This run uses the ASAP7 PDK with modified .lib files. The gates' delay, capacitance and power values were changed, so the results differ from those of the original ASAP7. The other PDK files (.lef, .gds, wire RC) are unchanged.

--- src/rtl/pipelined_prefix_adder_pkg.sv ---
// adder_pkg: sizing helpers shared by the pipelined prefix adder.
// Level numbering: boundary position l sits after l prefix levels (l=0 is right after bitwise PG).
package adder_pkg;
    localparam int MAX_WIDTH = 64;

    function automatic int clog_valency(input int width, input int valency);
        int l;
        int span;
        l = 0;
        span = 1;
        while (span < width) begin
            span = span * valency;
            l++;
        end
        return l;
    endfunction

    function automatic int stage_level(input int j, input int stages, input int levels);
        return j * levels / stages;
    endfunction

    // Pipeline stage whose register sits at boundary position l, or 0 when l is unregistered.
    function automatic int stage_at(input int l, input int stages, input int levels);
        int r;
        r = 0;
        for (int j = 1; j < stages; j++)
            if (stage_level(j, stages, levels) == l) r = j;
        return r;
    endfunction
endpackage

--- src/rtl/pipelined_prefix_adder_if.sv ---
// pipelined_prefix_adder_if: operand and result valid/ready channels of the adder.
interface pipelined_prefix_adder_if #(parameter int WIDTH = 16);
    logic             in_valid;
    logic             in_ready;
    logic [WIDTH:1]   A;
    logic [WIDTH:1]   B;
    logic             Cin;
    logic             sub;
    logic             out_valid;
    logic             out_ready;
    logic [WIDTH:1]   S;
    logic             Cout;
    logic             Ovf;

    modport master (
        output in_valid, A, B, Cin, sub, out_ready,
        input  in_ready, out_valid, S, Cout, Ovf
    );
    modport slave (
        input  in_valid, A, B, Cin, sub, out_ready,
        output in_ready, out_valid, S, Cout, Ovf
    );
endinterface

--- src/rtl/pipelined_prefix_adder_level.sv ---
// prefix_level: one combinational Kogge-Stone level of radix-VALENCY black/grey cells.
module prefix_level #(
    parameter int WIDTH   = 16,
    parameter int VALENCY = 2,
    parameter int LEVEL   = 0
) (
    input  logic [WIDTH:0] i_g,
    input  logic [WIDTH:0] i_p,
    output logic [WIDTH:0] o_g,
    output logic [WIDTH:0] o_p
);
    localparam int D = VALENCY ** LEVEL;

    // Node i merges the groups ending at i, i-D, i-2D, ... from high to low.
    always_comb begin
        o_g = i_g;
        o_p = i_p;
        for (int i = 0; i <= WIDTH; i++)
            for (int k = 1; k < VALENCY; k++)
                if (i >= k * D) begin
                    o_g[i] = o_g[i] | (o_p[i] & i_g[(i >= k * D) ? i - k * D : 0]);
                    o_p[i] = o_p[i] & i_p[(i >= k * D) ? i - k * D : 0];
                end
    end
endmodule

--- src/rtl/pipelined_prefix_adder.sv ---
// pipelined_prefix_adder: radix-VALENCY Kogge-Stone add/subtract with PIPE_STAGES elastic stages.
// Bit 0 of the G/P words carries the effective carry-in (P0=0), folded in after the tree.
module pipelined_prefix_adder
    import adder_pkg::*;
#(
    parameter int WIDTH       = 16,
    parameter int VALENCY     = 2,
    parameter int PIPE_STAGES = 2
) (
    input logic clk,
    input logic rst,
    pipelined_prefix_adder_if.slave bus
);
    localparam int LEVELS = clog_valency(WIDTH, VALENCY);

    logic [PIPE_STAGES:1] r_v;
    logic [PIPE_STAGES:1] w_acc;
    logic [PIPE_STAGES:1] w_vin;
    logic [WIDTH:1]       w_bx;
    logic [WIDTH:0]       w_sg  [0:LEVELS];
    logic [WIDTH:0]       w_sp  [0:LEVELS];
    logic [WIDTH:1]       w_spb [0:LEVELS];
    logic [WIDTH:0]       w_dg  [0:LEVELS];
    logic [WIDTH:0]       w_dp  [0:LEVELS];
    logic [WIDTH:1]       w_dpb [0:LEVELS];
    logic [WIDTH:0]       w_c;
    logic [WIDTH:1]       r_s;
    logic                 r_cout;
    logic                 r_ovf;

    // A stage accepts when it or any later stage has a hole, or the consumer drains.
    for (genvar k = 1; k <= PIPE_STAGES; k++) begin : g_hs
        assign w_acc[k] = bus.out_ready | ~(&r_v[PIPE_STAGES:k]);
        if (k == 1) begin : g_first
            assign w_vin[k] = bus.in_valid;
        end else begin : g_next
            assign w_vin[k] = r_v[k-1];
        end
    end

    assign bus.in_ready = w_acc[1] & ~rst;

    always_ff @(posedge clk)
        if (rst) r_v <= '0;
        else r_v <= (w_acc & w_vin) | (~w_acc & r_v);

    assign w_bx     = bus.sub ? ~bus.B : bus.B;
    assign w_sg[0]  = {bus.A & w_bx, bus.sub | bus.Cin};
    assign w_sp[0]  = {bus.A ^ w_bx, 1'b0};
    assign w_spb[0] = bus.A ^ w_bx;

    for (genvar l = 0; l <= LEVELS; l++) begin : g_lvl
        localparam int K = stage_at(l, PIPE_STAGES, LEVELS);
        if (K > 0) begin : g_reg
            logic [WIDTH:0] r_g;
            logic [WIDTH:0] r_p;
            logic [WIDTH:1] r_pb;
            always_ff @(posedge clk)
                if (w_acc[K] & w_vin[K]) begin
                    r_g  <= w_sg[l];
                    r_p  <= w_sp[l];
                    r_pb <= w_spb[l];
                end
            assign w_dg[l]  = r_g;
            assign w_dp[l]  = r_p;
            assign w_dpb[l] = r_pb;
        end else begin : g_wire
            assign w_dg[l]  = w_sg[l];
            assign w_dp[l]  = w_sp[l];
            assign w_dpb[l] = w_spb[l];
        end
        if (l < LEVELS) begin : g_pfx
            prefix_level #(.WIDTH(WIDTH), .VALENCY(VALENCY), .LEVEL(l)) u_level (
                .i_g (w_dg[l]),
                .i_p (w_dp[l]),
                .o_g (w_sg[l+1]),
                .o_p (w_sp[l+1])
            );
            assign w_spb[l+1] = w_dpb[l];
        end
    end

    // Top tree node spans bits WIDTH..1 at most, so fold the carry-in explicitly.
    assign w_c = w_dg[LEVELS] | (w_dp[LEVELS] & {(WIDTH+1){w_dg[LEVELS][0]}});

    always_ff @(posedge clk)
        if (rst) begin
            r_s    <= '0;
            r_cout <= 1'b0;
            r_ovf  <= 1'b0;
        end else if (w_acc[PIPE_STAGES] & w_vin[PIPE_STAGES]) begin
            r_s    <= w_dpb[LEVELS] ^ w_c[WIDTH-1:0];
            r_cout <= w_c[WIDTH];
            r_ovf  <= w_c[WIDTH] ^ w_c[WIDTH-1];
        end

    assign bus.out_valid = r_v[PIPE_STAGES];
    assign bus.S         = r_s;
    assign bus.Cout      = r_cout;
    assign bus.Ovf       = r_ovf;
endmodule

--- src/flat_wrapper.sv ---
// flat-port wrapper written by rule: the top's interface ports become plain ports
module pipelined_prefix_adder_flat import adder_pkg::*;
#(
    parameter int WIDTH       = 16,
    parameter int VALENCY     = 2,
    parameter int PIPE_STAGES = 2
)
  (clk, rst, bus_in_valid, bus_A, bus_B, bus_Cin, bus_sub, bus_out_ready, bus_in_ready, bus_out_valid, bus_S, bus_Cout, bus_Ovf);
  pipelined_prefix_adder_if #(.WIDTH(WIDTH)) bus_i ();
  input logic clk;
  input logic rst;
  input wire logic [$bits(bus_i.in_valid)-1:0] bus_in_valid;
  input wire logic [$bits(bus_i.A)-1:0] bus_A;
  input wire logic [$bits(bus_i.B)-1:0] bus_B;
  input wire logic [$bits(bus_i.Cin)-1:0] bus_Cin;
  input wire logic [$bits(bus_i.sub)-1:0] bus_sub;
  input wire logic [$bits(bus_i.out_ready)-1:0] bus_out_ready;
  output wire logic [$bits(bus_i.in_ready)-1:0] bus_in_ready;
  output wire logic [$bits(bus_i.out_valid)-1:0] bus_out_valid;
  output wire logic [$bits(bus_i.S)-1:0] bus_S;
  output wire logic [$bits(bus_i.Cout)-1:0] bus_Cout;
  output wire logic [$bits(bus_i.Ovf)-1:0] bus_Ovf;
  assign bus_i.in_valid = bus_in_valid;
  assign bus_i.A = bus_A;
  assign bus_i.B = bus_B;
  assign bus_i.Cin = bus_Cin;
  assign bus_i.sub = bus_sub;
  assign bus_i.out_ready = bus_out_ready;
  assign bus_in_ready = bus_i.in_ready;
  assign bus_out_valid = bus_i.out_valid;
  assign bus_S = bus_i.S;
  assign bus_Cout = bus_i.Cout;
  assign bus_Ovf = bus_i.Ovf;
  pipelined_prefix_adder #(.WIDTH(WIDTH), .VALENCY(VALENCY), .PIPE_STAGES(PIPE_STAGES)) u_core (.clk(clk), .rst(rst), .bus(bus_i));
endmodule
--- config.mk ---
export PLATFORM = asap7
export DESIGN_NAME = pipelined_prefix_adder_flat
export DESIGN_NICKNAME = d
export VERILOG_FILES = /design/src/rtl/pipelined_prefix_adder_pkg.sv /design/src/rtl/pipelined_prefix_adder_if.sv /design/src/rtl/pipelined_prefix_adder_level.sv /design/src/rtl/pipelined_prefix_adder.sv /design/src/flat_wrapper.sv
export SDC_FILE = /design/constraint.sdc
export NUM_CORES = 1
export LEC_CHECK = 0
export BC_NLDM_LIB_FILES = /design/modified/asap7sc7p5t_AO_RVT_FF_nldm_211120.lib /design/modified/asap7sc7p5t_INVBUF_RVT_FF_nldm_220122.lib /design/modified/asap7sc7p5t_OA_RVT_FF_nldm_211120.lib /design/modified/asap7sc7p5t_SIMPLE_RVT_FF_nldm_211120.lib /design/modified/asap7sc7p5t_SEQ_RVT_FF_nldm_220123.lib
export BUFFER_PORTS_ARGS = -buffer_cell BUFx2_ASAP7_75t_R
export CAP_MARGIN = 20
export CORE_MARGIN = 0.75
export CORE_UTILIZATION = 54
export CORNER = BC
export CTS_BUF_LIST = BUFx4_ASAP7_75t_R
export DETAILED_ROUTE_END_ITERATION = 6
export PLACE_DENSITY = 0.8
export SLEW_MARGIN = 20
export SYNTH_ARGS = -nofsm -noshare
export SYNTH_HDL_FRONTEND = slang
export SYNTH_SLANG_ARGS = --single-unit
--- constraint.sdc ---
# times in ps, capacitances in fF
create_clock -name clk -period 155 [get_ports clk]
set_clock_uncertainty 20 [all_clocks]
set_input_delay 23.25 -clock clk [delete_from_list [all_inputs] [get_ports clk]]
set_output_delay 23.25 -clock clk [all_outputs]
set_load 2 [all_outputs]
--- asap7_excerpts/config.mk ---
# Some lines of asap7/config.mk
# The design's config.mk overrides what is set with ?=.
export DONT_USE_CELLS          = *x1p*_ASAP7* *xp*_ASAP7*
export DONT_USE_CELLS          += SDF* ICG*
export MIN_ROUTING_LAYER       ?= M2
export MIN_CLK_ROUTING_LAYER   ?= M4
export MAX_ROUTING_LAYER       ?= M7
--- asap7_excerpts/tech.lef ---
# Some lines of asap7/lef/asap7_tech_1x_201209.lef
LAYER M1
  TYPE ROUTING ;
  DIRECTION VERTICAL ;
  PITCH 0.036 ;
  WIDTH 0.018 ;
END M1
LAYER M2
  TYPE ROUTING ;
  DIRECTION HORIZONTAL ;
  WIDTH 0.018 ;
  PITCH 0.045 0.036 ;
END M2
LAYER M3
  TYPE ROUTING ;
  DIRECTION VERTICAL ;
  PITCH 0.036 ;
  WIDTH 0.018 ;
END M3
LAYER M4
  TYPE ROUTING ;
  DIRECTION HORIZONTAL ;
  PITCH 0.048 ;
  WIDTH 0.024 ;
END M4
LAYER M5
  TYPE ROUTING ;
  DIRECTION VERTICAL ;
  PITCH 0.048 ;
  WIDTH 0.024 ;
END M5
LAYER M6
  TYPE ROUTING ;
  DIRECTION HORIZONTAL ;
  PITCH 0.064 ;
  WIDTH 0.032 ;
END M6
LAYER M7
  TYPE ROUTING ;
  DIRECTION VERTICAL ;
  PITCH 0.064 ;
  WIDTH 0.032 ;
  TYPE ROUTING ;
  DIRECTION VERTICAL ;
END M7
# Some lines of asap7/lef/asap7sc7p5t_28_R_1x_220121a.lef
SITE asap7sc7p5t
  CLASS CORE ;
  SIZE 0.054 BY 0.270 ;
END asap7sc7p5t
--- asap7_excerpts/setRC.tcl ---
# Some lines of asap7/setRC.tcl
# kohm/um and fF/um, for estimates until the routed wires are extracted.
set_layer_rc -layer M2 -resistance 4.62311E-02 -capacitance 1.84542E-01
set_layer_rc -layer M3 -resistance 3.63251E-02 -capacitance 1.53955E-01
set_layer_rc -layer M4 -resistance 2.03083E-02 -capacitance 1.89434E-01
set_layer_rc -layer M5 -resistance 1.93005E-02 -capacitance 1.71593E-01
set_layer_rc -layer M6 -resistance 1.18619E-02 -capacitance 1.76146E-01
set_layer_rc -layer M7 -resistance 1.25311E-02 -capacitance 1.47030E-01
set_wire_rc -signal -resistance 3.23151E-02 -capacitance 1.73323E-01
set_wire_rc -clock -resistance 5.13971E-02 -capacitance 1.44549E-01
--- asap7_excerpts/modified/cells.lib ---
/* modified .lib (not the original values) */
/* An excerpt, not the whole library; the values are the modified ones that the flow read. Cells:
   for some kinds of gate, the type with the most total area after synthesis (run 1). Some cells of
   the worst setup path after layout (run 1) are included. Some of that path's arcs have their delay
   table, with only the index points near the path's slews and loads. Further tables are examples,
   with their first few index points only. Units and nominal conditions, the same in each file, are
   given once. Everything else is left out. */
/* /design/modified/asap7sc7p5t_AO_RVT_FF_nldm_211120.lib (modified) */
library (asap7sc7p5t_AO_RVT_FF_nldm_211120) {
  delay_model : table_lookup;
  capacitive_load_unit (1,ff);
  leakage_power_unit : "1pW";
  time_unit : "1ps";
  voltage_unit : "1V";
  input_threshold_pct_fall : 50;
  input_threshold_pct_rise : 50;
  nom_voltage : 0.77;
  output_threshold_pct_fall : 50;
  output_threshold_pct_rise : 50;
  slew_lower_threshold_pct_fall : 10;
  slew_lower_threshold_pct_rise : 10;
  slew_upper_threshold_pct_fall : 90;
  slew_upper_threshold_pct_rise : 90;
  lu_table_template (delay_template_7x7_x1) {
    variable_1 : input_net_transition;
    variable_2 : total_output_net_capacitance;
  }
  power_lut_template (power_template_7x7_x1) {
    variable_1 : input_transition_time;
    variable_2 : total_output_net_capacitance;
  }
  cell (AO21x1_ASAP7_75t_R) {
    area : 0.08748;
    leakage_power () {
      value : 49.2091;
    }
    pin (Y) {
      direction : output;
      function : "(A1 * A2) + (B)";
      timing () {
        related_pin : "A1";
        timing_sense : positive_unate;
        timing_type : combinational;
        cell_rise (delay_template_7x7_x1) {
          index_1 ("5, 10");
          index_2 ("0.72, 1.44");
          values ( \
            "10.2136, 12.0977", \
            "10.9408, 12.8281" \
          );
        }
      }
      internal_power () {
        related_pin : "B";
        when : "(!A1 * !A2)";
        rise_power (power_template_7x7_x1) {
          index_1 ("5, 10, 20");
          index_2 ("0.72, 1.44, 2.88");
          values ( \
            "0.120826, 0.12651, 0.13144", \
            "0.115025, 0.119702, 0.124804", \
            "0.111628, 0.115867, 0.121256" \
          );
        }
      }
    }
    pin (A1) {
      direction : input;
      capacitance : 0.620008;
      rise_capacitance : 0.620008;
      fall_capacitance : 0.611597;
    }
    pin (A2) {
      direction : input;
      capacitance : 0.634173;
      rise_capacitance : 0.634173;
      fall_capacitance : 0.634001;
    }
    pin (B) {
      direction : input;
      capacitance : 0.634463;
      rise_capacitance : 0.626818;
      fall_capacitance : 0.634463;
    }
  }
}
/* /design/modified/asap7sc7p5t_INVBUF_RVT_FF_nldm_220122.lib (modified) */
library (asap7sc7p5t_INVBUF_RVT_FF_nldm_211120) {
  lu_table_template (delay_template_7x7_x1) {
    variable_1 : input_net_transition;
    variable_2 : total_output_net_capacitance;
  }
  cell (BUFx2_ASAP7_75t_R) {
    area : 0.0729;
    leakage_power () {
      value : 42.6195;
    }
    pin (Y) {
      direction : output;
      function : "A";
    }
    pin (A) {
      direction : input;
      capacitance : 0.473174;
      rise_capacitance : 0.473174;
      fall_capacitance : 0.472899;
    }
  }
  cell (BUFx3_ASAP7_75t_R) {
    area : 0.08748;
    pin (Y) {
      direction : output;
      function : "A";
      timing () {
        related_pin : "A";
        timing_sense : positive_unate;
        timing_type : combinational;
        cell_fall (delay_template_7x7_x1) {
          index_1 ("5, 10, 20");
          index_2 ("1.44, 2.88");
          values ( \
            "9.74024, 11.0286", \
            "11.0314, 12.3206", \
            "13.4988, 14.785" \
          );
        }
      }
    }
    pin (A) {
      direction : input;
      capacitance : 0.568681;
      rise_capacitance : 0.56856;
      fall_capacitance : 0.568681;
    }
  }
  cell (BUFx6f_ASAP7_75t_R) {
    area : 0.1458;
    pin (Y) {
      direction : output;
      function : "A";
      timing () {
        related_pin : "A";
        timing_sense : positive_unate;
        timing_type : combinational;
        cell_fall (delay_template_7x7_x1) {
          index_1 ("5, 10");
          index_2 ("2.88, 5.76");
          values ( \
            "9.32968, 10.6344", \
            "10.6921, 11.9873" \
          );
        }
      }
    }
    pin (A) {
      direction : input;
      capacitance : 1.09319;
      rise_capacitance : 1.09319;
      fall_capacitance : 1.09029;
    }
  }
  cell (INVx1_ASAP7_75t_R) {
    area : 0.04374;
    leakage_power () {
      value : 30.6592;
    }
    pin (Y) {
      direction : output;
      function : "!A";
      timing () {
        related_pin : "A";
        timing_sense : negative_unate;
        timing_type : combinational;
        cell_rise (delay_template_7x7_x1) {
          index_1 ("5, 10, 20");
          index_2 ("0.72, 1.44");
          values ( \
            "3.75808, 5.18704", \
            "4.82754, 6.40386", \
            "6.34103, 8.43486" \
          );
        }
      }
    }
    pin (A) {
      direction : input;
      capacitance : 0.574321;
      rise_capacitance : 0.57429;
      fall_capacitance : 0.574321;
    }
  }
}
/* /design/modified/asap7sc7p5t_OA_RVT_FF_nldm_211120.lib (modified) */
library (asap7sc7p5t_OA_RVT_FF_nldm_211120) {
  lu_table_template (delay_template_7x7_x1) {
    variable_1 : input_net_transition;
    variable_2 : total_output_net_capacitance;
  }
  cell (OA21x2_ASAP7_75t_R) {
    area : 0.10206;
    leakage_power () {
      value : 106.554;
    }
    pin (Y) {
      direction : output;
      function : "(A1 * B) + (A2 * B)";
      timing () {
        related_pin : "A1";
        timing_sense : positive_unate;
        timing_type : combinational;
        cell_rise (delay_template_7x7_x1) {
          index_1 ("5, 10, 20");
          index_2 ("1.44, 2.88");
          values ( \
            "12.4663, 14.4833", \
            "13.6311, 15.6486", \
            "15.8645, 17.8612" \
          );
        }
      }
    }
    pin (A1) {
      direction : input;
      capacitance : 0.544154;
      rise_capacitance : 0.536906;
      fall_capacitance : 0.544154;
    }
    pin (A2) {
      direction : input;
      capacitance : 0.570671;
      rise_capacitance : 0.570671;
      fall_capacitance : 0.57061;
    }
    pin (B) {
      direction : input;
      capacitance : 0.559962;
      rise_capacitance : 0.559962;
      fall_capacitance : 0.553742;
    }
  }
}
/* /design/modified/asap7sc7p5t_SIMPLE_RVT_FF_nldm_211120.lib (modified) */
library (asap7sc7p5t_SIMPLE_RVT_FF_nldm_250407) {
  lu_table_template (delay_template_7x7) {
    variable_1 : input_net_transition;
    variable_2 : total_output_net_capacitance;
  }
  power_lut_template (power_template_7x7) {
    variable_1 : input_transition_time;
    variable_2 : total_output_net_capacitance;
  }
  cell (AND2x2_ASAP7_75t_R) {
    area : 0.08748;
    cell_leakage_power : 44.7809;
    leakage_power () {
      value : 44.7809;
    }
    pin (Y) {
      direction : output;
      function : "(A * B)";
    }
    pin (A) {
      direction : input;
      capacitance : 0.458077;
      rise_capacitance : 0.458077;
      fall_capacitance : 0.448931;
    }
    pin (B) {
      direction : input;
      capacitance : 0.467379;
      rise_capacitance : 0.466673;
      fall_capacitance : 0.467379;
    }
  }
  cell (AND2x4_ASAP7_75t_R) {
    area : 0.1458;
    pin (Y) {
      direction : output;
      function : "(A * B)";
      timing () {
        related_pin : "B";
        timing_sense : positive_unate;
        timing_type : combinational;
        cell_fall (delay_template_7x7) {
          index_1 ("5, 10");
          index_2 ("2.88, 5.76");
          values ( \
            "13.812, 16.0995", \
            "15.5109, 17.7946" \
          );
        }
      }
    }
    pin (A) {
      direction : input;
      capacitance : 0.913915;
      rise_capacitance : 0.913915;
      fall_capacitance : 0.895601;
    }
    pin (B) {
      direction : input;
      capacitance : 0.880713;
      rise_capacitance : 0.87915;
      fall_capacitance : 0.880713;
    }
  }
  cell (NAND2x1_ASAP7_75t_R) {
    area : 0.08748;
    cell_leakage_power : 43.0835;
    leakage_power () {
      value : 43.0835;
    }
    pin (Y) {
      direction : output;
      function : "(!A) + (!B)";
      timing () {
        related_pin : "A";
        timing_sense : negative_unate;
        timing_type : combinational;
        cell_rise (delay_template_7x7) {
          index_1 ("5, 10");
          index_2 ("0.72, 1.44");
          values ( \
            "5.9713, 7.51304", \
            "7.23336, 8.78431" \
          );
        }
      }
    }
    pin (A) {
      direction : input;
      capacitance : 1.04661;
      rise_capacitance : 1.04661;
      fall_capacitance : 1.01395;
    }
    pin (B) {
      direction : input;
      capacitance : 1.04813;
      rise_capacitance : 1.04657;
      fall_capacitance : 1.04813;
    }
  }
  cell (NOR2x1_ASAP7_75t_R) {
    area : 0.08748;
    cell_leakage_power : 42.6618;
    leakage_power () {
      value : 42.6618;
    }
    pin (Y) {
      direction : output;
      function : "(!A * !B)";
      timing () {
        related_pin : "A";
        timing_sense : negative_unate;
        timing_type : combinational;
        cell_rise (delay_template_7x7) {
          index_1 ("5, 10");
          index_2 ("0.72, 1.44, 2.88");
          values ( \
            "3.91273, 5.00209, 7.13275", \
            "4.61554, 5.73967, 7.88099" \
          );
        }
      }
    }
    pin (A) {
      direction : input;
      capacitance : 0.773502;
      rise_capacitance : 0.747452;
      fall_capacitance : 0.773502;
    }
    pin (B) {
      direction : input;
      capacitance : 0.783975;
      rise_capacitance : 0.783975;
      fall_capacitance : 0.782583;
    }
  }
  cell (OR3x1_ASAP7_75t_R) {
    area : 0.08748;
    cell_leakage_power : 36.4034;
    leakage_power () {
      value : 36.4034;
    }
    pin (Y) {
      direction : output;
      function : "(A) + (B) + (C)";
    }
    pin (A) {
      direction : input;
      capacitance : 0.601399;
      rise_capacitance : 0.601399;
      fall_capacitance : 0.60027;
    }
    pin (B) {
      direction : input;
      capacitance : 0.564132;
      rise_capacitance : 0.553343;
      fall_capacitance : 0.564132;
    }
    pin (C) {
      direction : input;
      capacitance : 0.594567;
      rise_capacitance : 0.58251;
      fall_capacitance : 0.594567;
    }
  }
  cell (OR3x2_ASAP7_75t_R) {
    area : 0.10206;
    pin (Y) {
      direction : output;
      function : "(A) + (B) + (C)";
      timing () {
        related_pin : "C";
        timing_sense : positive_unate;
        timing_type : combinational;
        cell_fall (delay_template_7x7) {
          index_1 ("10, 20");
          index_2 ("1.44, 2.88, 5.76");
          values ( \
            "24.8172, 27.6774, 32.2976", \
            "26.4825, 29.3388, 33.9659" \
          );
        }
      }
    }
    pin (A) {
      direction : input;
      capacitance : 0.602205;
      rise_capacitance : 0.602205;
      fall_capacitance : 0.601253;
    }
    pin (B) {
      direction : input;
      capacitance : 0.564083;
      rise_capacitance : 0.553189;
      fall_capacitance : 0.564083;
    }
    pin (C) {
      direction : input;
      capacitance : 0.591935;
      rise_capacitance : 0.579939;
      fall_capacitance : 0.591935;
    }
  }
  cell (XNOR2x2_ASAP7_75t_R) {
    area : 0.16038;
    cell_leakage_power : 134.298;
    leakage_power () {
      value : 134.298;
    }
    pin (Y) {
      direction : output;
      function : "(A * B) + (!A * !B)";
      timing () {
        related_pin : "A";
        timing_sense : non_unate;
        timing_type : combinational;
        cell_rise (delay_template_7x7) {
          index_1 ("5, 10, 20");
          index_2 ("1.44, 2.88, 5.76");
          values ( \
            "12.8559, 14.2617, 16.7856", \
            "13.5722, 14.9814, 17.5027", \
            "14.826, 16.2333, 18.7612" \
          );
        }
      }
      internal_power () {
        related_pin : "B";
        rise_power (power_template_7x7) {
          index_1 ("5, 10, 20");
          index_2 ("1.44, 2.88, 5.76");
          values ( \
            "0.820006, 0.832947, 0.84393", \
            "0.812173, 0.824339, 0.835994", \
            "0.807424, 0.819834, 0.831597" \
          );
        }
      }
    }
    pin (A) {
      direction : input;
      capacitance : 0.85497;
      rise_capacitance : 0.849906;
      fall_capacitance : 0.85497;
    }
    pin (B) {
      direction : input;
      capacitance : 0.801329;
      rise_capacitance : 0.801329;
      fall_capacitance : 0.725391;
    }
  }
}
/* /design/modified/asap7sc7p5t_SEQ_RVT_FF_nldm_220123.lib (modified) */
library (asap7sc7p5t_SEQ_RVT_FF_nldm_220123) {
  lu_table_template (delay_template_7x7) {
    variable_1 : input_net_transition;
    variable_2 : total_output_net_capacitance;
  }
  power_lut_template (passive_power_template_7x1) {
    variable_1 : input_transition_time;
  }
  cell (DFFHQNx1_ASAP7_75t_R) {
    area : 0.2916;
    leakage_power () {
      value : 82.8839;
    }
    pin (QN) {
      direction : output;
      function : "IQN";
      timing () {
        related_pin : "CLK";
        timing_sense : non_unate;
        timing_type : rising_edge;
        cell_fall (delay_template_7x7) {
          index_1 ("10, 20, 40");
          index_2 ("0.72, 1.44");
          values ( \
            "34.4209, 38.0634", \
            "37.1902, 40.8338", \
            "41.2011, 44.8334" \
          );
        }
      }
    }
    pin (CLK) {
      direction : input;
      capacitance : 0.417608;
      rise_capacitance : 0.413959;
      fall_capacitance : 0.417608;
      internal_power () {
        when : "(!D * !QN)";
        fall_power (passive_power_template_7x1) {
          index_1 ("5, 10");
          values ( \
            "0.613148, 0.608199" \
          );
        }
      }
    }
    pin (D) {
      direction : input;
      capacitance : 0.49708;
      rise_capacitance : 0.49708;
      fall_capacitance : 0.495405;
    }
    ff (IQN,IQNN) {
      clocked_on : "CLK";
      next_state : "!D";
    }
  }
}
# results with the modified .lib
Use of the excerpt's cells after synthesis (run 1)
Instances and area: DFFHQNx1 (number 66, area 19.246 um^2); XNOR2x2 (number 38, area 6.094 um^2); AO21x1 (number 54, area 4.724 um^2); OA21x2 (number 30, area 3.062 um^2); INVx1 (number 53, area 2.318 um^2); NAND2x1 (number 26, area 2.274 um^2); AND2x2 (number 25, area 2.187 um^2); NOR2x1 (number 19, area 1.662 um^2); BUFx2 (number 14, area 1.021 um^2); OR3x1 (number 6, area 0.525 um^2); BUFx6f (number 2, area 0.292 um^2); AND2x4 (number 1, area 0.146 um^2); OR3x2 (number 1, area 0.102 um^2); BUFx3 (number 1, area 0.087 um^2); types not in the excerpt (13) (number 106, area 13.282 um^2); total (number 442, area 57.022 um^2).

Slew, load and delay along the final worst setup path (run 1)
Loads are pin plus wire capacitance. Wire resistance can move a delay away from a plain table lookup.

Path type: register to output. Launch clock arrival: 33.3 ps.

Arcs: DFFHQNx1 (timing arc CLK to QN, transitions rise to fall, input wire delay 0.0 ps, slew at the input 11.0 ps, fanout 2, load capacitance 1.37 fF, arc delay 37.9 ps); OR3x2 (timing arc C to Y, transitions fall to fall, input wire delay 0.1 ps, slew at the input 17.2 ps, fanout 2, load capacitance 1.42 fF, arc delay 25.9 ps); BUFx3 (timing arc A to Y, transitions fall to fall, input wire delay 0.1 ps, slew at the input 9.8 ps, fanout 2, load capacitance 1.62 fF, arc delay 11.1 ps); AND2x4 (timing arc B to Y, transitions fall to fall, input wire delay 0.1 ps, slew at the input 5.0 ps, fanout 1, load capacitance 1.14 fF, arc delay 12.4 ps); BUFx6f (timing arc A to Y, transitions fall to fall, input wire delay 0.1 ps, slew at the input 5.1 ps, fanout 1, load capacitance 2.10 fF, arc delay 9.0 ps).

Data arrival time: 130.2 ps. Data required time: 111.8 ps. Path slack: -18.4 ps.

# results with the modified .lib
==> results of run 1 <==
[kinds of logic after synthesis]
family | after synthesis | share of synthesized area [%]
AO/OA/AOI/OAI | 159 | 30.45
XOR/XNOR | 49 | 13.78
buffers and inverters | 71 | 6.725
flip-flops | 66 | 33.75
AND/OR/NAND/NOR | 97 | 15.29
[final cells by class]
type                    count  area share [%]
flip-flops and latches     66           27.53
clock inverters             5          0.3754
clock buffers              10           1.460
inverters                  53           3.316
multi-input cells         306           49.32
repair buffers            118           14.91
well taps                  74           3.087
[per-stage QoR]
stage / area (µm²) / setup TNS [ps]
2_1_floorplan: 57.23 / -69.81
3_3_place_gp: 65.09 / 0
3_5_place_dp: 65.09 / 0
4_1_cts: 67.64 / -37.97
5_1_grt: 69.91 / -309.1
6_report: 69.91 / -232.2
[path summary, 6_finish.rpt]
path	from	endpoint	slack, ps
worst min register to register	u_core.g_lvl[2].g_reg.r_p[7]$_DFFE_PP_	u_core.g_lvl[2].g_reg.r_p[7]$_DFFE_PP_	13
worst min-delay path	bus_B[15]	u_core.g_lvl[2].g_reg.r_pb[16]$_DFFE_PP_	2
worst max register to register	u_core.r_v[1]$_SDFF_PP0_	u_core.g_lvl[2].g_reg.r_pb[1]$_DFFE_PP_	-12
worst max-delay path	u_core.r_v[1]$_SDFF_PP0_	bus_in_ready	-18
[cell usage after synthesis]
cell type	count
DFFHQNx1	66
AO21x1	54
INVx1	53
XNOR2x2	38
OA21x2	30
AO221x1	28
NAND2x1	26
AND2x2	25
NOR2x1	19
OA211x2	16
BUFx2	14
AO32x1	13
XOR2x2	11
AND3x1	8
AO21x2	7
AND4x1	6
AOI21x1	6
OR3x1	6
OR2x2	4
OAI22x1	3
AO22x1	2
BUFx6f	2
AND2x4	1
BUFx3	1
BUFx4f	1
NAND3x1	1
OR3x2	1
[report_power, final]
part           switching (mW)  internal [mW]
combinational           0.248          0.317
sequential             0.0494          0.640
clock                   0.183          0.139
[critical path: cells and delay by family (launching register included)]
family | cells | cell delay, ps
and+or+nand+nor | 2 | 38
DFF | 1 | 38
buffers and inverters | 2 | 20
[flip-flops by register name (all words and copies together) (netlist names)]
name / cells
u_core.bus.S: 16
u_core.g_lvl.g_reg.r_g: 17
u_core.r_v: 2
u_core.bus.Ovf: 1
u_core.bus.Cout: 1
u_core.g_lvl.g_reg.r_p: 13
u_core.g_lvl.g_reg.r_pb: 16
[timing repair]
item                                    4_1_cts  5_1_grt
setup buffers                                 3       10
hold buffers                                 12        0
pin swaps                                     1       12
endpoints found under the setup margin        1       22
gates cloned                                  0        5
endpoints found under the hold margin        15        0
resized for setup                             4       16
[routing by layer]
metal	vias up	global-route usage (%)	routed length, µm
M3	218	16.32	481
M7	-	0	0
M6	0	0	0
M2	2272	21.85	446
M5	0	2.730	23
M4	29	1.843	77
M1	1771	-	-
==> metrics, run 1 <==
status=complete, but fails checks; failing checks=negative setup slack; LEAKAGE=28.36 nW; Cells after Synth=442; fin crit period=173.4 ps; CTS HTree Levels=3; Final setup viols=36; crit-path max FO=2; number of fill cells in the layout=539; Die Ht=11.78 µm; VDD IR max=8.884 mV; Slew HR=86.92%; CP arrival=130 ps; Setup crit start kind=flip-flop; DP Worst Slack=1.596 ps; largest net degree at the start of global routing=22; commonest non-fill, non-tap cell in the layout=BUFx2; Fin Hold WS=1.891 ps; Final Max Tran Viols=0; worst min path class=in -> reg; fin nets=592; vias in the first global route=3852; GPL Wtd Cong=0.5521; fmax=5765 MHz; drt wl/cell=1.627 µm; Fin. Hold Viols=0; max-capacitance violation count=0; vias post-DR=4290; core area=102.5 µm²; GRT overflow=0; # IOs=58; first-pass GRT wire length=1.631 mm; slowest CP cell=DFFHQNx1; remaining antenna violation count after routing=0; setup ws final=-18.45 ps; final worst path period share=111.9%; width of the die=11.78 µm; Clock Path Buffers=2; Clock Latency Late Sink=34 ps; commonest cells after routing, fill and taps aside=BUFx2 (68), DFFHQNx1 (66), INVx1 (55), AO21x1 (54), XNOR2x2 (38); mapped cell area=57.02 µm²; clock sinks=66; cells on worst reg2reg path=8; CP max stage delay=38 ps; Seq/Total Area, Yosys=33.75%; diode count=0; gr usage total=8.723%; total of warnings raised by yosys=1; Cells after DPL=587; Syn-to-layout area delta=22.60%; Worst Tran Pin Value=41.86 ps; CP required=112 ps; Synth top area share=33.75%; DRC=0; TritonRoute pass-1 iters=4; FF+latch area=19.25 µm²; cell row count=37; TritonCTS Buffers=9; initial drt markers=132; Syn Area/Cell=0.1290 µm²; RSZ-0062 raised after global routing=yes; syn nets=480; kind of critical path=reg -> out; synth unique cells=27; share of layout cells above drive strength 1=47.85%; Root Buffer=BUFx4; I/O Buffers=57; Die Area=138.7 µm²; post-layout power=1.576 mW; Min-Delay Path Depth=4; TritonCTS clock tree=built; Yosys reg bits=66; Non-Filler Instances=632; crit path cell chain=OR3x2 > BUFx3 > AND2x4 > BUFx6f; largest area contributor in the netlist=DFFHQNx1; Worst-path clk slew=11 ps; Crit. End Element=primary output; Pwr per Cell Area=22550 nW/µm²; final wirelength=1.028 mm; footprint of the multi-input gates=34.48 µm²; Final Util=68.21%; initial core utilization=55.63%; Via density=6.788; hpwl dp=774 µm; largest cells by area after synthesis=DFFHQNx1 (34%), XNOR2x2 (11%), AO21x1 (8.3%)
(Power assumes the default switching activity.)
==> inputs of run 2 (changes only) <==
- CORE_UTILIZATION: 54 -> 55
- SYNTH_HIERARCHICAL: default -> 1
- SYNTH_MINIMUM_KEEP_SIZE: default -> 0
# results with the modified .lib
==> run 2 against run 1 <==
The run now ends clean. Via count shrank 2.4%. Critical path depth did not move. Worst setup slack improved by 19 ps. Critical path type unchanged. Largest power group unchanged.
==> metrics, run 2 <==
status=completed; Clock Latency Late Sink=35 ps; max-capacitance violation count=0; cell row count=40; initial core utilization=55.85%; # IOs=58; DRC=0; share of layout cells above drive strength 1=53.87%; clock sinks=70; Root Buffer=BUFx4; fmax=6463 MHz; mapped cell area=65.46 µm²; first-pass GRT wire length=1.762 mm; Fin. Hold Viols=0; Final setup viols=0; Worst-path clk slew=12 ps; TritonCTS clock tree=built; post-layout power=1.844 mW; CP required=112 ps; Pwr per Cell Area=23890 nW/µm²; final worst path period share=99.83%; vias in the first global route=4080; Fin Hold WS=3.871 ps; total of warnings raised by yosys=37; Slew HR=88.58%; hpwl dp=795.6 µm; LEAKAGE=31.63 nW; I/O Buffers=57; kind of critical path=reg -> out; remaining antenna violation count after routing=0; gr usage total=8.939%; worst min path class=in -> reg; fin crit period=154.7 ps; CP max stage delay=38 ps; routed wl M4=79 µm; WL M2=467 µm; Syn Area/Cell=0.1291 µm²; CTS HTree Levels=3; RSZ-0062 raised after global routing=yes; fin nets=653; final wirelength=1.122 mm; width of the die=12.41 µm; delay-heaviest family, CP=flip-flops; crit path cell chain=OR2x2 > NOR2x1 > NOR2x1 > BUFx3; TritonRoute pass-1 iters=4; commonest non-fill, non-tap cell in the layout=BUFx2; GRT overflow=0; diode count=0; cells on worst reg2reg path=6; slowest CP cell=DFFHQNx1; GPL Wtd Cong=0.5691; Syn-to-layout area delta=17.91%; VDD IR max=10.60 mV; commonest cells after routing, fill and taps aside=BUFx2 (109), AO21x1 (72), DFFHQNx1 (70), INVx1 (56), NOR2x1 (51); Die Area=154.0 µm²; routed wl M3=547 µm; CP arrival=111 ps; TritonCTS Buffers=9; Die Ht=12.41 µm; Final Max Tran Viols=0; Clock Path Buffers=2; number of fill cells in the layout=563; Critical Path Most Common Cell=NOR2x1; Levels on crit path=4; core area=117.2 µm²; Cells after Synth=507; largest net degree at the start of global routing=44; initial drt markers=90; crit-path max FO=2; Setup crit start kind=flip-flop; Top Registers=u_core/g_lvl.g_reg.r_g: 17 flops, u_core/g_lvl.g_reg.r_p: 17 flops; Worst Tran Pin Value=36.55 ps; drt wl/cell=1.603 µm; Via density=5.981; Min-Delay Path Depth=5; vias post-DR=4187; sum of buffers and inverters on the critical path=1; Crit. End Element=primary output
## run 2: worst reg2reg max path, stage by stage, from the launching register on
cell and delay [ps]:
DFFHQNx1 40, INVx1 9, AO21x2 16, AO21x1 13
AO21x1 15, OR3x1 18, OA211x2 19
## run 2: power by group
part	switching, mW	internal (mW)
sequential	0.0585	0.686
combinational	0.320	0.419
clock	0.205	0.155
## run 2: metrics by stage
step	setup WS (ps)	area, µm²	TNS, ps	utilization [%]	std cells
global route	-5.374	77.19	-6.206	65.85	700
floorplan	1.810	65.51	0	-	508
finish	0.2635	77.19	0	65.85	700
global placement	0.9152	69.62	0	59.39	615
detailed placement	0.02694	69.62	0	59.39	615
CTS	-0.1944	75.42	-0.1944	64.34	689
## run 2: timing repair
action,in CTS,in global routing
cloned,1,6
hold buffers,52,0
hold endpoints to repair,35,0
setup buffers,5,6
pin swaps,1,5
gates resized for setup,4,15
endpoints found under the setup margin,1,33
## run 2: area by class of cell
type,count,area (µm²),area share [%]
multi-input cells,332,38.29,49.60
inverters,54,2.362,3.060
flip-flops and latches,70,20.41,26.45
clock buffers,11,1.123,1.454
well taps,80,2.333,3.022
repair buffers,146,12.28,15.90
clock inverters,5,0.3062,0.3967
tie cells,2,0.08748,0.1133
## run 2: final timing paths
| path | start | endpoint | slack [ps] |
|---|---|---|---|
| worst max-delay path | u_core/r_v[2]$_SDFF_PP0_ | bus_in_ready | 0.3 |
| worst min-delay path | bus_B[6] | u_core/g_lvl[2].g_reg.r_pb[7]$_DFFE_PP_ | 4 |
| worst max register to register | u_core/g_lvl[2].g_reg.r_p[8]$_DFFE_PP_ | u_core/bus.Cout$_SDFFE_PP0P_ | 3 |
| worst min register to register | u_core/g_lvl[2].g_reg.r_p[10]$_DFFE_PP_ | u_core/g_lvl[2].g_reg.r_p[10]$_DFFE_PP_ | 21 |
## run 2: routing by layer
layer	track usage (%)	part of all wire, %
M7	0	0
M6	0	0
M5	3.324	2.4
M4	2.132	7.0
M3	18.13	49
M2	20.08	42
==> inputs of run 3 (changes only) <==
- SETUP_SLACK_MARGIN: default -> 20.0
- SLEW_MARGIN: 20 -> 10
# results with the modified .lib
==> run 3 against run 2 <==
The run now ends with negative setup slack unresolved. Cell area is 9.5% higher. First-iteration DRC count is 36% lower. Maximum frequency is 6.3% lower. Sequential cell count stayed put. Non-clock buffer count is 28 higher. Routed wire length is 8.2% higher. Clock power is 2% lower. Worst setup slack worse by 10 ps. Global-route usage is 0.46 points higher. Critical endpoint unchanged.
==> metrics, run 3 (synthesis results as in run 2) <==
status=complete, but fails checks; failing checks=negative setup slack; drt wl/cell=1.668 µm; M4 GRT Util=2.869%; commonest cells after routing, fill and taps aside=BUFx2 (85), AO21x1 (72), DFFHQNx1 (70), BUFx3 (60), INVx1 (55); GRT overflow=0; Sw Pwr=634.6 µW; commonest non-fill, non-tap cell in the layout=BUFx2; Top Registers=u_core/g_lvl.g_reg.r_g: 17 flops, u_core/g_lvl.g_reg.r_p: 17 flops; CP max stage delay=38 ps; Worst-path clk slew=13 ps; worst min path class=in -> reg; LEAKAGE=35.85 nW; fmax=6058 MHz; Int Power=1.296 mW; share of layout cells above drive strength 1=62.50%; VDD IR max=9.901 mV; final wirelength=1.214 mm; largest net degree at the start of global routing=39; Clock Latency Late Sink=35 ps; remaining antenna violation count after routing=0; Setup crit start kind=flip-flop; Slew HR=88.44%; Clock Path Buffers=2; vias post-DR=4449; Fin. Hold Viols=0; CP arrival=122 ps; vias in the first global route=4193; GR Util M3=19.32%; clock share of power=18.3%; combinational share of power=42.5%; slowest CP cell=DFFHQNx1; initial drt markers=58; TritonRoute pass-1 iters=4; initial core utilization=55.85%; diode count=0; max-capacitance violation count=0; fin crit period=165.1 ps; CP required=112 ps; cell row count=40; DRC=0; Final Max Tran Viols=0; Die Area=154.0 µm²; GPL Wtd Cong=0.5557; Root Buffer=BUFx4; Via density=6.111; first-pass GRT wire length=1.863 mm; DP Worst Slack=0.2709 ps; crit-path max FO=2; Most Crowded Layer GR=M2; setup ws final=-10.06 ps; Syn-to-layout area delta=29.11%; kind of critical path=reg -> out; switching part of the total=32.87%; final worst path period share=106.5%; Final Util=72.10%; Sequential Power Share=39.2%; Final setup viols=1; Die Ht=12.41 µm; RSZ-0062 raised after global routing=yes; gr usage total=9.398%; CTS HTree Levels=3; width of the die=12.41 µm; I/O Buffers=57; core area=117.2 µm²; Worst Tran Pin Value=36.99 ps; hpwl dp=796.3 µm; fin nets=681; clock sinks=70; post-layout power=1.930 mW; Fin Hold WS=4.424 ps; Pwr per Cell Area=22840 nW/µm²; # IOs=58; crit path cell chain=BUFx3 > OR2x2 > NOR2x1 > NOR2x1 > BUFx3; TritonCTS clock tree=built; Crit. End Element=primary output; TritonCTS Buffers=9; global-route M2 utilization=21.51%
==> run 3: cell types whose count changed in the layout (fill, tap and decap cells not counted), sizes merged <==
cell / delta
BUF: +26
INV: +2
==> run 3: timing repair <==
item                                    in CTS  in global routing
endpoints found under the hold margin       35                  0
setup buffers                               14                 19
endpoints found under the setup margin      39                 88
resized for setup                           46                 74
hold buffers                                49                  0
pin swaps                                   11                 17
cloned                                       6                  8
==> run 3: area by class of cell <==
type / instances / area, µm²
Clock buffer: 9 / 0.9185
Clock inverter: 7 / 0.4811
Fill cell: 499 / 32.70
Inverter: 54 / 2.362
Multi-Input combinational cell: 332 / 40.97
Sequential cell: 70 / 20.41
Tap cell: 80 / 2.333
Tie cell: 2 / 0.08748
Timing Repair Buffer: 174 / 16.96
==> run 3: power groups by stage <==
stage | clock network, mW | logic, mW | registers (mW)
after floorplan | 0 | 0.617 | 0.750
after global placement | 0 | 0.672 | 0.757
after detailed placement | 0 | 0.679 | 0.758
after CTS | 0.356 | 0.753 | 0.746
after global routing | 0.378 | 0.857 | 0.760
final | 0.354 | 0.821 | 0.756
==> run 3: stage by stage <==
| step | instances | instance area, µm² | setup TNS (ps) |
|---|---|---|---|
| 2_1_floorplan | 508 | 65.89 | 0 |
| 3_3_place_gp | 616 | 69.71 | 0 |
| 3_5_place_dp | 616 | 69.71 | 0 |
| 4_1_cts | 701 | 78.46 | -9.981 |
| 5_1_grt | 728 | 84.52 | -19.43 |
| 6_report | 728 | 84.52 | -10.06 |
==> run 3: routing by layer <==
metal	wire length [µm]	vias up
M5	24	0
M4	91	35
M2	463	2366
M3	633	206
M6	0	0
M7	0	-
M1	-	1842
==> run 3: worst paths after layout <==
kind                                                  end  cells past startpoint  slack, ps                                    start
setup / recovery                             bus_in_ready                      5        -10                 u_core/r_v[2]$_SDFF_PP0_
hold / removal    u_core/g_lvl[2].g_reg.r_pb[7]$_DFFE_PP_                      5          4                                 bus_B[6]
setup reg to reg            u_core/bus.S[13]$_SDFFE_PP0P_                      7          4   u_core/g_lvl[2].g_reg.r_p[4]$_DFFE_PP_
hold reg to reg   u_core/g_lvl[2].g_reg.r_g[12]$_DFFE_PP_                      2         21  u_core/g_lvl[2].g_reg.r_g[12]$_DFFE_PP_
==> run 3: critical path: cells and delay by family (launching register included) <==
| kind | cells | cell delay [ps] |
|---|---|---|
| and+or+nand+nor | 3 | 25 |
| buffers and inverters | 2 | 23 |
| DFF | 1 | 38 |
